$ cat src/rtl/uart_pkg.sv
// Shared UART constants and types used by the Tx FIFO and the Tx top.
package uart_pkg;

  localparam int unsigned UART_DATA_WIDTH = 8;
  localparam int unsigned UART_FIFO_DEPTH = 8;

  typedef logic [UART_DATA_WIDTH-1:0] uart_byte_t;

endpackage

$ cat src/rtl/uart_fifo_mem.sv
// DEPTH x DATA_WIDTH register array: synchronous write, asynchronous read.
module uart_fifo_mem
  import uart_pkg::*;
#(
  parameter int unsigned DATA_WIDTH = UART_DATA_WIDTH,
  parameter int unsigned DEPTH      = UART_FIFO_DEPTH,
  parameter int unsigned AW         = $clog2(DEPTH)
) (
  input  logic                  clk,
  input  logic                  we,
  input  logic [AW-1:0]         waddr,
  input  logic [DATA_WIDTH-1:0] wdata,
  input  logic [AW-1:0]         raddr,
  output logic [DATA_WIDTH-1:0] rdata
);

  logic [DATA_WIDTH-1:0] mem_q [DEPTH];

  always_ff @(posedge clk) begin
    if (we) begin
      mem_q[waddr] <= wdata;
    end
  end

  assign rdata = mem_q[raddr];

endmodule

$ cat src/rtl/uart_tx_fifo.sv
// First-word-fall-through byte FIFO feeding the UART Tx serializer.
module uart_tx_fifo
  import uart_pkg::*;
#(
  parameter int unsigned DATA_WIDTH = UART_DATA_WIDTH,
  parameter int unsigned DEPTH      = UART_FIFO_DEPTH,
  // Derived from DEPTH; it sits in the list only because count needs it.
  parameter int unsigned AW         = $clog2(DEPTH)
) (
  input  logic                  clk,
  input  logic                  rst,
  input  logic                  wr_en,
  input  logic [DATA_WIDTH-1:0] wr_data,
  output logic                  full,
  output logic                  empty,
  output logic [AW:0]           count,
  output logic                  overflow,
  output logic [DATA_WIDTH-1:0] P_DATA,
  output logic                  data_valid,
  input  logic                  busy
);

  localparam logic [AW:0] FullCount = (AW+1)'(DEPTH);

  logic [AW-1:0]         wr_ptr_q;
  logic [AW-1:0]         rd_ptr_q;
  logic [AW:0]           count_q;
  logic [AW:0]           count_d;
  logic                  overflow_q;
  logic                  push;
  logic                  pop;
  logic                  mem_we;
  logic [DATA_WIDTH-1:0] mem_rdata;

  assign empty      = (count_q == '0);
  assign full       = (count_q == FullCount);
  assign data_valid = !empty;
  assign count      = count_q;
  assign overflow   = overflow_q;
  // Idle-line value while nothing is queued.
  assign P_DATA     = empty ? '1 : mem_rdata;

  always_comb begin
    pop    = data_valid && !busy;
    push   = wr_en && (!full || pop);
    mem_we = push && !rst;
    unique case ({push, pop})
      2'b10:   count_d = count_q + 1'b1;
      2'b01:   count_d = count_q - 1'b1;
      default: count_d = count_q;
    endcase
  end

  always_ff @(posedge clk) begin
    if (rst) begin
      wr_ptr_q   <= '0;
      rd_ptr_q   <= '0;
      count_q    <= '0;
      overflow_q <= 1'b0;
    end else begin
      count_q <= count_d;
      if (push) begin
        wr_ptr_q <= wr_ptr_q + 1'b1;
      end
      if (pop) begin
        rd_ptr_q <= rd_ptr_q + 1'b1;
      end
      if (wr_en && !push) begin
        overflow_q <= 1'b1;
      end
    end
  end

  uart_fifo_mem #(
    .DATA_WIDTH(DATA_WIDTH),
    .DEPTH     (DEPTH),
    .AW        (AW)
  ) u_mem (
    .clk  (clk),
    .we   (mem_we),
    .waddr(wr_ptr_q),
    .wdata(wr_data),
    .raddr(rd_ptr_q),
    .rdata(mem_rdata)
  );

endmodule

$ cat config.mk
export PLATFORM = ihp-sg13g2
export DESIGN_NAME = uart_tx_fifo
export DESIGN_NICKNAME = d
export VERILOG_FILES = /design/src/rtl/uart_pkg.sv /design/src/rtl/uart_fifo_mem.sv /design/src/rtl/uart_tx_fifo.sv
export SDC_FILE = /design/constraint.sdc
export NUM_CORES = 1
export LEC_CHECK = 0
export ABC_AREA = 1
export ABC_CLOCK_PERIOD_IN_PS = 1450
export BUFFER_PORTS_ARGS = -buffer_cell sg13g2_buf_4
export CORE_UTILIZATION = 52
export CTS_BUF_LIST = sg13g2_buf_4 sg13g2_buf_8
export DETAILED_ROUTE_END_ITERATION = 10
export HOLD_SLACK_MARGIN = 0.12
export PLACE_DENSITY = 0.71
export SYNTH_ARGS = -nofsm -noshare
export SYNTH_HDL_FRONTEND = slang
export SYNTH_SLANG_ARGS = --single-unit
$ cat constraint.sdc
create_clock -name clk -period 1.45 [get_ports clk]
set_clock_uncertainty 0.15 [all_clocks]
set_input_delay 0.0725 -clock clk [delete_from_list [all_inputs] [get_ports clk]]
set_output_delay 0.0725 -clock clk [all_outputs]
set_load 0.03 [all_outputs]
==> results of run 1 <==
## what timing repair did
action                     4_1_cts  5_1_grt
setup buffers                    2        9
gates resized for setup         10       31
gates cloned                     0        0
hold endpoints to repair        78        0
hold buffers                    12        0
setup endpoints to repair        8       46
pin swaps                        2       17
## tightest hold or removal path, cell delays in order (launching register included)
cell and delay (ns):
dfrbpq_1 0.18, nand2_1 0.04, o21ai_1 0.04
## through the flow
stage,worst slack (ns),total power (W),instance area (um2),cells,hold WS (ns)
detailed placement,0.0436,0.00511,7950,568,0.132
floorplan,-0.0128,0.00452,7440,520,0.0342
global placement,0.115,0.00508,7950,568,0.127
CTS,0.00142,0.00664,8670,614,0.143
finish,-0.00544,0.00673,8880,623,0.140
global route,-0.0794,0.00708,8880,623,0.154
## power breakdown
part	total (W)	switching [W]	internal, W
registers	0.00363	0.000164	0.00346
logic	0.00165	0.000928	0.000721
clock network	0.00146	0.000593	0.000863
## cells by family (layout without fill, tap and decap cells)
logic type	after synthesis	after routing	synth area share [%]
compound gates	144	144	19.0
buf+inv	84	187	8.33
simple gates	132	132	16.0
other cells	1	78	0.106
xor+xnor	4	4	0.846
flops	78	78	55.7
## placed cells by master (no fill, tap or decap)
master | netlist | layout
a21oi_1 | 41 | 34
nand3_1 | 29 | 29
tiehi | 1 | 78
inv_1 | 58 | 72
nor3_1 | 4 | 4
a21oi_2 | 0 | 7
buf_4 | 1 | 30
xnor2_1 | 4 | 4
nand2b_1 | 1 | 1
nand2_1 | 76 | 72
dfrbpq_2 | 0 | 6
dfrbpq_1 | 78 | 72
buf_2 | 6 | 20
nor3_2 | 1 | 1
nor2_2 | 3 | 3
buf_1 | 14 | 27
nand2_2 | 9 | 13
nor2_1 | 5 | 5
inv_2 | 2 | 2
or2_1 | 1 | 1
inv_4 | 0 | 1
o21ai_1 | 103 | 103
nand4_1 | 2 | 2
buf_8 | 3 | 23
dlygate4sd3_1 | 0 | 12
nor4_2 | 1 | 1
## cell type report
type,instances,area share (%)
inverters,60,3.78
repair buffers,95,13.1
clock inverters,15,0.919
tie cells,78,6.38
multi-input cells,280,28.3
clock buffers,17,4.41
flip-flops and latches,78,43.2
## state kept, by name, indices dropped and copies added (netlist names), named ones only
| signal | cells |
|---|---|
| overflow | 1 |
| count | 4 |
| u_mem.mem_q | 64 |
| wr_ptr_q | 3 |
| rd_ptr_q | 3 |
## synthesized netlist by cell type
library cell  number
nor2_1             5
nand2_1           76
nand3_1           29
xnor2_1            4
nor2_2             3
or2_1              1
o21ai_1          103
nor3_2             1
inv_2              2
nand2b_1           1
tiehi              1
buf_4              1
nor3_1             4
buf_8              3
inv_1             58
buf_1             14
nand4_1            2
nand2_2            9
nor4_2             1
a21oi_1           41
buf_2              6
dfrbpq_1          78
## layer usage
metal   vias up  routed length (um)
Metal2     1440                6430
Metal1     1791                   -
Metal4        5                 693
Metal5        -                  50
Metal3       89                5510
## worst max path at each step
stage | startpoint | endpoint | slack, ns | cells past startpoint
after floorplan | count[3] | u_mem.mem_q[3][7] | -0.01 | 11
after global placement | count[3] | u_mem.mem_q[3][4] | 0.11 | 11
after detailed placement | count[3] | u_mem.mem_q[3][4] | 0.04 | 11
after CTS | register | P_DATA[0] | 0.001 | 7
after global routing | register | P_DATA[1] | -0.08 | 7
final | register | P_DATA[1] | -0.005 | 7
==> reports/results.tsv, run 1 <==
stage	metric	value	unit
status	status	finished, violations left	
status	failing checks	max-fanout violations, negative setup slack	
timing	period utilisation layout	100	%
yosys	Yosys top cell area share	55.7	%
placement	post-DP HPWL	9180	um
global_route	Metal2 GRT Util	20.0	%
timing	Slew @ Worst Pin	0.243	ns
run	maxcap violations	0	
clock_network	Worst-path clk slew	0.03	ns
power	Cell Pwr Density	758	nW/um2
clock_network	CTS H-tree depth	4	
worst_setup_path	R2R Path Start	count[2]	
timing	max-fanout violation count	1	
global_route	first-pass GRT wire length	20300	um
worst_setup_path	CP max FO	8	
worst_setup_path	worst path cell trace	buf_8 -> buf_2 -> a21oi_1 -> o21ai_1 -> nand3_1 -> nand3_1 -> buf_4	
timing	Max Clock Freq	687	MHz
floorplanning	# Taps	0	
hold_path	Hold Path Class	register to register	
worst_setup_path	worst reg2reg path depth	10	
drt	DRC violations left	0	
yosys	sequential area share after synthesis	55.7	%
timing	Period minus WS final	1.46	ns
finish	fraction of layout cells with a size suffix above 1	17.2	%
global_route	vias in the first global route	3300	
hold_path	hold path depth	2	
floorplanning	Starting Density	53.0	%
timing	Setup violations, final	1	
yosys	largest area contributor in the netlist	dfrbpq_1	
finish	# diodes	0	
timing	Slew HR	90.3	%
yosys	Yosys reg bits	78	
drt	First-pass DRT Iterations	4	
yosys	Unique masters post-synth	22	
worst_setup_path	Worst Path Buf+Inv	3	
floorplanning	FP Rows	30	
global_route	Metal3 Use GR	13.0	%
clock_network	total CTS buffers	17	
placement	Port Buf Inserts	27	
global_route	initial antenna violation count	0	
floorplanning	core area	13000	um2
yosys	synthesized area	6860	um2
power	Worst VDD drop	0.0109	V
timing	Setup TNS Final	-0.00544	ns
floorplanning	Die Y	150	um
finish	Multi-input gate area	2510	um2
worst_setup_path	nature of the critical path startpoint	register	
yosys	Mapped Cells	443	
global_route	busiest grt layer	Metal2	
hold_path	Min-Delay Startpoint	u_mem.mem_q[1][6]	
global_route	Overflow after GRT	0	
finish	post-layout util	68.5	%
clock_network	Root Buffer	buf_4	
finish	synth-to-layout area growth	29.4	%
worst_setup_path	critical path's most frequent cell	nand3_1	
drt	Avg Vias per Cell	5.34	
hold_path	hold-critical path endpoint	u_mem.mem_q[1][6]	
floorplanning	Ports	28	
worst_setup_path	Crit Reg-Reg Endpoint	u_mem.mem_q[3][6]	
yosys	Syn Area/Cell	15.5	um2
timing	Hold Fails Final Rpt	0	
worst_setup_path	r2r setup slk	0.08	ns
worst_setup_path	slowest cell delay on critical path	0.21	ns
floorplanning	Die ar.	22500	um2
finish	register area	3830	um2
drt	initial DRC count	213	
clock_network	Clock Latency Late Sink	0.34	ns
floorplanning	DIE WIDTH	150	um
worst_setup_path	Crit path required time	1.23	ns
global_route	GRT Total Usage	8.13	%
worst_setup_path	type of the worst setup path	register to output pin	
drt	via count	3325	
placement	gp weighted congestion	0.483	
clock_network	Clock Sinks	78	
finish	Nets	622	
clock_network	CTS tree	built	
global_route	Metal4 Use GR	0.329	%
drt	final wirelength	12700	um
yosys	ranking of synthesized cells by area	dfrbpq_1 (56%), o21ai_1 (14%), nand2_1 (8.0%)	
worst_setup_path	Crit path arrival time	1.23	ns
finish	filler cell count	638	
worst_setup_path	slowest stage cell, crit path	dfrbpq_2	
drt	wire per inst	20.4	um
power	Leak Pwr	308	nW
timing	PnR worst setup slack	-0.00544	ns
worst_setup_path	CP top delay family	buffers and inverters	
clock_network	Longest Clk Path Bufs	2	
timing	Pins Over Slew Limit	0	
global_route	largest net degree at the start of global routing	17	
yosys	yosys warns	1	
worst_setup_path	Crit. End Element	output pin	
drt	ANT nets after route	0	
timing	RSZ-0062 raised after global routing	yes	
(Power assumes the default switching activity.)
==> run 2, diff against run 1 <==
--- a/config.mk
+++ b/config.mk
@@ -12,7 +12,8 @@
 export CTS_BUF_LIST = sg13g2_buf_4 sg13g2_buf_8
 export DETAILED_ROUTE_END_ITERATION = 10
 export HOLD_SLACK_MARGIN = 0.12
-export PLACE_DENSITY = 0.71
+export PLACE_DENSITY = 0.7
 export SYNTH_ARGS = -nofsm -noshare
 export SYNTH_HDL_FRONTEND = slang
+export SYNTH_HIERARCHICAL = 1
 export SYNTH_SLANG_ARGS = --single-unit
==> reports/results.tsv, run 2 <==
stage	metric	value	unit	change
finish	most frequent cells in the layout	nand2_1 (143), tiehi (75), dfrbpq_1 (73)		
drt	final wirelength	12700	um	-0.29%
placement	placed cell count	629		+11%
yosys	synthesized area	7210	um2	+5.1%
finish	filler cell count	637		-0.16%
yosys	sequential area share after synthesis	51.0	%	-4.7 points
clock_network	Worst-path clk slew	0.03	ns	about the same
timing	PnR worst setup slack	-0.0344	ns	-0.0290 ns
yosys	Mapped Cells	510		+15%
clock_network	CTS H-tree depth	4		unchanged
worst_setup_path	slowest cell delay on critical path	0.23	ns	+0.02 ns
power	Net Sw Power	0.00131	W	-22%
drt	Avg Vias per Cell	5.12		-4.1%
power	Pint	0.00463	W	-8.3%
yosys	Unique masters post-synth	25		+14%
yosys	Syn Area/Cell	14.1	um2	-8.7%
yosys	Yosys reg bits	75		-3.8%
power	Worst VDD drop	0.0125	V	+15%
timing	Slew @ Worst Pin	0.231	ns	-0.0113 ns
global_route	largest net degree at the start of global routing	17		unchanged
floorplanning	DIE WIDTH	153	um	+1.9%
floorplanning	core area	13300	um2	+2.5%
finish	# diodes	0		unchanged
finish	largest reg by FF count	u_mem/mem_q		
power	Leak Pwr	318	nW	+3.0%
global_route	Overflow after GRT	0		unchanged
hold_path	hold-critical path endpoint	u_mem/mem_q[5][6]		
yosys	yosys warns	4		+3
power	Clock power frac	23.5	%	+1.9 points
status	status	finished, violations left		
floorplanning	Ports	28		unchanged
clock_network	total CTS buffers	17		unchanged
power	Cell Pwr Density	643	nW/um2	-15%
timing	Max Clock Freq	674	MHz	-2.0%
worst_setup_path	R2R Path Start	count[0]		
worst_setup_path	slowest stage cell, crit path	dfrbpq_2		
timing	Hold Fails Final Rpt	0		unchanged
timing	max-fanout violation count	1		unchanged
power	Reg power frac	55.7	%	+1.8 points
yosys	Yosys top cell area share	51.0	%	-4.7 points
hold_path	Hold Path Class	input port to register		
floorplanning	Die ar.	23300	um2	+3.9%
finish	Nets	676		+8.7%
worst_setup_path	nature of the critical path startpoint	register		
finish	non-filler cells in the finished layout	667		+7.1%
drt	via count	3415		+2.7%
floorplanning	Starting Density	54.3	%	+1.3 points
global_route	first-pass GRT wire length	20400	um	+0.29%
worst_setup_path	r2r setup slk	0.10	ns	+0.02 ns
hold_path	Min-Delay Startpoint	wr_data[6]		
finish	synth-to-layout area growth	28.1	%	
clock_network	Clock Latency Late Sink	0.34	ns	about the same
finish	commonest non-fill, non-tap cell in the layout	nand2_1		
timing	period utilisation layout	102	%	+2.0 points
worst_setup_path	CP top delay family	simple AND/OR/NAND/NOR gates		
timing	Setup violations, final	8		+7
clock_network	Root Buffer	buf_4		
placement	gp weighted congestion	0.445		-7.9%
global_route	initial antenna violation count	0		unchanged
drt	uppermost layer routed	Metal4		
global_route	vias in the first global route	3458		+4.8%
worst_setup_path	worst path cell trace	inv_2 -> buf_2 -> nand2_1 -> nand3_1 -> nand2_1 -> nand2_1 -> nand2_2 -> nand2b_2 -> buf_8		
run	maxcap violations	0		unchanged
worst_setup_path	type of the worst setup path	register to output pin		
timing	Period minus WS final	1.48	ns	+0.0290 ns
worst_setup_path	Worst Path Buf+Inv	3		unchanged
finish	max reg flops	64		unchanged
timing	worst hold slack	0.135	ns	-0.00471 ns
worst_setup_path	Crit path required time	1.23	ns	about the same
hold_path	hold path depth	4		+2
placement	post-DP HPWL	9220	um	+0.43%
yosys	commonest cells in the netlist	nand2_1 (150), dfrbpq_1 (75), inv_1 (65)		
clock_network	Clock Sinks	75		-3.8%
finish	fraction of layout cells with a size suffix above 1	16.0	%	-1.1 points
global_route	GRT Total Usage	7.64	%	-0.49 points
worst_setup_path	CP max FO	8		unchanged
floorplanning	# Taps	0		unchanged
clock_network	Longest Clk Path Bufs	2		unchanged
power	switching share of power	22.0	%	-3.0 points
worst_setup_path	worst reg2reg path depth	11		+1
timing	Pins Over Slew Limit	0		unchanged
drt	ANT nets after route	0		unchanged
yosys	ranking of synthesized cells by area	dfrbpq_1 (51%), nand2_1 (15%), o21ai_1 (6.4%)		
status	failing checks	max-fanout violations, negative setup slack		
worst_setup_path	critical path's most frequent cell	nand2_1		
drt	DRC violations left	0		unchanged
floorplanning	Die Y	153	um	+1.9%
clock_network	CTS tree	built		
yosys	largest area contributor in the netlist	dfrbpq_1		
drt	initial DRC count	269		+26%
drt	First-pass DRT Iterations	4		unchanged
floorplanning	FP Rows	30		unchanged
yosys	top_reg_cell synth	dfrbpq_1		
drt	WL Metal4	540	um	-22%
timing	Setup TNS Final	-0.181	ns	-0.175 ns
drt	DR WL Metal3	5200	um	-5.6%
worst_setup_path	Crit path arrival time	1.26	ns	+0.03 ns
drt	Metal2 wire length	6910	um	+7.4%
yosys	most numerous cell in the Yosys netlist	nand2_1		
timing	Slew HR	90.8	%	+0.45 points
timing	RSZ-0062 raised after global routing	yes		
worst_setup_path	Crit. End Element	output pin		
worst_setup_path	Crit Reg-Reg Endpoint	count[3]		
power	combinational group share of total power	20.8	%	-3.7 points
drt	wire per inst	19.0	um	-6.9%
placement	Port Buf Inserts	27		unchanged
-- run 2: cell count changes after synthesis, sizes merged, moves of 2 or more --
| cell | previous run | this run |
|---|---|---|
| nand2 | 85 | 154 |
| o21ai | 103 | 51 |
| nor2 | 8 | 36 |
| nand2b | 1 | 26 |
| a21oi | 41 | 27 |
| nor2b | 0 | 13 |
| inv | 60 | 66 |
| nand3 | 29 | 24 |
| nor3 | 5 | 9 |
| dfrbpq | 78 | 75 |
| xnor2 | 4 | 2 |
-- run 2: worst register-to-register path: cells and delay by family (launching register included) --
family                 cells  stage delay, ns
and+or+nand+nor            8            0.60
buffers and inverters      3            0.29
DFF                        1            0.19
-- run 2: worst max-delay path by stage --
stage	startpoint	slack, ns	to	cells past startpoint
floorplan	count[0]	0.04	u_mem/mem_q[2][5]	9
global placement	count[0]	0.11	count[3]	8
detailed placement	count[1]	0.07	u_mem/mem_q[2][6]	8
CTS	rd_ptr_q[2]	-0.03	P_DATA[2]	9
global route	rd_ptr_q[2]	-0.14	P_DATA[1]	9
finish	rd_ptr_q[2]	-0.03	P_DATA[0]	9
-- run 2: repair_timing --
action,in CTS,in global routing
gates cloned,0,0
setup endpoints to repair,8,33
hold buffers,13,0
hold endpoints to repair,75,0
pin swaps,8,16
gates resized for setup,39,32
setup buffers,2,1
-- run 2: power groups by stage --
stage	Combinational (W)	Clock, W	Sequential, W
floorplan	0.000680	0	0.00331
global placement	0.00101	0	0.00332
global route	0.00136	0.00151	0.00333
finish	0.00124	0.00140	0.00331
detailed placement	0.00103	0	0.00332
CTS	0.00116	0.00142	0.00330
-- run 2: stage by stage --
step / util, % / setup WS (ns) / instance area (um2) / total power [W]
detailed placement: 61.5 / 0.0723 / 8160 / 0.00435
floorplan: - / 0.0422 / 7740 / 0.00399
global route: 69.5 / -0.142 / 9230 / 0.00621
CTS: 67.9 / -0.0278 / 9020 / 0.00587
finish: 69.5 / -0.0344 / 9230 / 0.00594
global placement: 61.5 / 0.114 / 8160 / 0.00433
-- run 2: per-layer routing --
metal / GRT usage (%) / vias up
Metal4: 0.0391 / 0
Metal2: 19.9 / 1466
Metal5: 0 / -
Metal1: - / 1878
Metal3: 11.6 / 71
-- run 2: cells by family (layout without fill, tap and decap cells) --
family	Yosys count	in the layout	synth area share, %
compound gates	78	78	9.97
simple gates	264	264	29.4
xor+xnor	2	2	0.403
flops	75	75	51.0
buf+inv	89	173	9.09
other cells	2	75	0.201
-- run 2: area by class of cell --
type                       count  area (um2)  share of cell area (%)
timing repair buffer          85        1290                    14.0
clock inverter                 5        27.2                   0.295
multi-input combinational    344        2940                    31.8
clock buffer                  17         392                    4.25
tie                           75         544                    5.90
inverter                      66         363                    3.93
sequential                    75        3680                    39.8
==> run 3, diff against run 2 <==
--- a/config.mk
+++ b/config.mk
@@ -12,8 +12,8 @@
 export CTS_BUF_LIST = sg13g2_buf_4 sg13g2_buf_8
 export DETAILED_ROUTE_END_ITERATION = 10
 export HOLD_SLACK_MARGIN = 0.12
-export PLACE_DENSITY = 0.7
+export PLACE_DENSITY = 0.71
+export SKIP_LAST_GASP = 1
 export SYNTH_ARGS = -nofsm -noshare
 export SYNTH_HDL_FRONTEND = slang
-export SYNTH_HIERARCHICAL = 1
 export SYNTH_SLANG_ARGS = --single-unit
==> reports/results.tsv, run 3 (same netlist as run 1, synthesis figures left out) <==
stage	metric	value	unit	change
run	maxcap violations	0		unchanged
drt	First-pass DRT Iterations	5		+1
floorplanning	Starting Density	53.0	%	-1.3 points
drt	Metal2 wire length	6590	um	-4.6%
drt	wire per inst	20.2	um	+6.7%
floorplanning	DIE WIDTH	150	um	-1.9%
finish	# diodes	0		unchanged
status	failing checks	max-fanout violations		
timing	Max Clock Freq	700	MHz	+3.9%
clock_network	Longest Clk Path Bufs	2		unchanged
finish	fraction of layout cells with a size suffix above 1	16.4	%	+0.33 points
clock_network	total CTS buffers	17		unchanged
status	status	finished, violations left		
timing	Slew @ Worst Pin	0.242	ns	+0.0108 ns
timing	worst hold slack	0.140	ns	+0.00469 ns
placement	gp weighted congestion	0.483		+8.6%
floorplanning	Ports	28		unchanged
worst_setup_path	Crit. End Element	output pin		
drt	WL Metal4	492	um	-8.9%
clock_network	Clock Sinks	78		+4.0%
finish	largest reg by FF count	u_mem.mem_q		
timing	PnR worst setup slack	0.0216	ns	+0.0560 ns
clock_network	CTS H-tree depth	4		unchanged
placement	worst slack, placed	0.0436	ns	-0.0287 ns
placement	Port Buf Inserts	27		unchanged
timing	max-fanout violation count	1		unchanged
placement	post-DP HPWL	9180	um	-0.43%
hold_path	hold path depth	2		-2
global_route	first-pass GRT wire length	20300	um	-0.28%
worst_setup_path	nature of the critical path startpoint	register		
global_route	vias in the first global route	3300		-4.6%
drt	DRC violations left	0		unchanged
worst_setup_path	type of the worst setup path	register to output pin		
finish	commonest non-fill, non-tap cell in the layout	o21ai_1		
worst_setup_path	CP max FO	8		unchanged
timing	period utilisation layout	98.5	%	-3.9 points
clock_network	Root Buffer	buf_4		
power	Worst VDD drop	0.0108	V	-14%
timing	Slew HR	90.3	%	-0.43 points
power	Leak Pwr	310	nW	-2.3%
worst_setup_path	critical path's most frequent cell	nand3_1		
drt	ANT nets after route	0		unchanged
worst_setup_path	worst path cell trace	buf_8 -> buf_2 -> a21oi_1 -> o21ai_1 -> nand3_1 -> nand3_1 -> buf_4		
global_route	largest net degree at the start of global routing	17		unchanged
drt	via count	3330		-2.5%
drt	DR WL Metal3	5490	um	+5.6%
global_route	initial antenna violation count	0		unchanged
timing	RSZ-0062 raised after global routing	yes		
worst_setup_path	slowest cell delay on critical path	0.21	ns	-0.02 ns
floorplanning	# Taps	0		unchanged
hold_path	Hold Path Class	register to register		
worst_setup_path	slowest stage cell, crit path	dfrbpq_2		
drt	initial DRC count	168		-38%
worst_setup_path	Crit path arrival time	1.21	ns	-0.05 ns
global_route	Overflow after GRT	0		unchanged
floorplanning	FP Rows	30		unchanged
clock_network	Clock Latency Late Sink	0.33	ns	about the same
floorplanning	Die Y	150	um	-1.9%
finish	Nets	622		-8.0%
worst_setup_path	Crit path required time	1.23	ns	about the same
drt	final wirelength	12600	um	-0.29%
finish	most frequent cells in the layout	o21ai_1 (103), tiehi (78), dfrbpq_1 (73)		
timing	Setup violations, final	0		-8
floorplanning	Die ar.	22500	um2	-3.7%
timing	Period minus WS final	1.43	ns	-0.0560 ns
floorplanning	core area	13000	um2	-2.5%
power	Cell Pwr Density	758	nW/um2	+18%
finish	max reg flops	64		unchanged
finish	synth-to-layout area growth	28.9	%	
timing	Pins Over Slew Limit	0		unchanged
timing	Hold Fails Final Rpt	0		unchanged
drt	Avg Vias per Cell	5.35		+4.4%
worst_setup_path	worst reg2reg path depth	10		-1
global_route	GRT Total Usage	8.13	%	+0.49 points
clock_network	CTS tree	built		
clock_network	Worst-path clk slew	0.03	ns	about the same
==> run 3: repair_timing <==
action                                 in CTS  in global routing
resized for setup                           8                 25
hold buffers                               12                  0
setup endpoints to repair                   8                 46
pin swaps                                   2                 15
endpoints found under the hold margin      78                  0
setup buffers                               2                  9
==> run 3: stage by stage <==
step	instances	cell area (um2)	total power, W	TNS (ns)	utilization, %
global placement	568	7950	0.00508	0	61.3
floorplan	520	7440	0.00452	-0.0187	-
detailed placement	568	7950	0.00511	0	61.3
CTS	614	8670	0.00663	-0.00847	66.9
finish	623	8840	0.00670	0	68.2
global route	623	8840	0.00704	-0.559	68.2
==> run 3: power by group <==
group / internal [W] / total, W / switching (W)
combinational: 0.000695 / 0.00162 / 0.000923
sequential: 0.00346 / 0.00363 / 0.000163
clock: 0.000862 / 0.00145 / 0.000591
total: 0.00502 / 0.00670 / 0.00168
==> run 3: path summary, 6_finish.rpt <==
path,endpoint,slack [ns],startpoint
min reg2reg,u_mem.mem_q[1][0],0.14,u_mem.mem_q[1][0]
min,u_mem.mem_q[1][0],0.14,u_mem.mem_q[1][0]
max,P_DATA[1],0.02,register
max reg2reg,u_mem.mem_q[3][6],0.08,count[2]
==> run 3: worst max-delay path, delay by kind of cell (launching register included) <==
kind	cells	cell delay [ns]
flip-flops	1	0.21
AO/OA/AOI/OAI	2	0.13
AND/OR/NAND/NOR	2	0.20
buffers and inverters	3	0.33
==> run 3: final cells by class <==
class                           instances  area (um2)
Inverter                               60         336
Fill cell                             639        4110
Multi-Input combinational cell        280        2510
Timing Repair Buffer                   95        1130
Sequential cell                        78        3830
Clock buffer                           17         392
Tie cell                               78         566
Clock inverter                         15        81.6
==> run 3: layer usage <==
metal	part of all wire (%)	track usage, %	vias to the layer above
Metal5	0.26	0	-
Metal4	3.9	0.329	2
Metal2	52	20.0	1454
Metal1	-	-	1788
Metal3	44	13.0	86
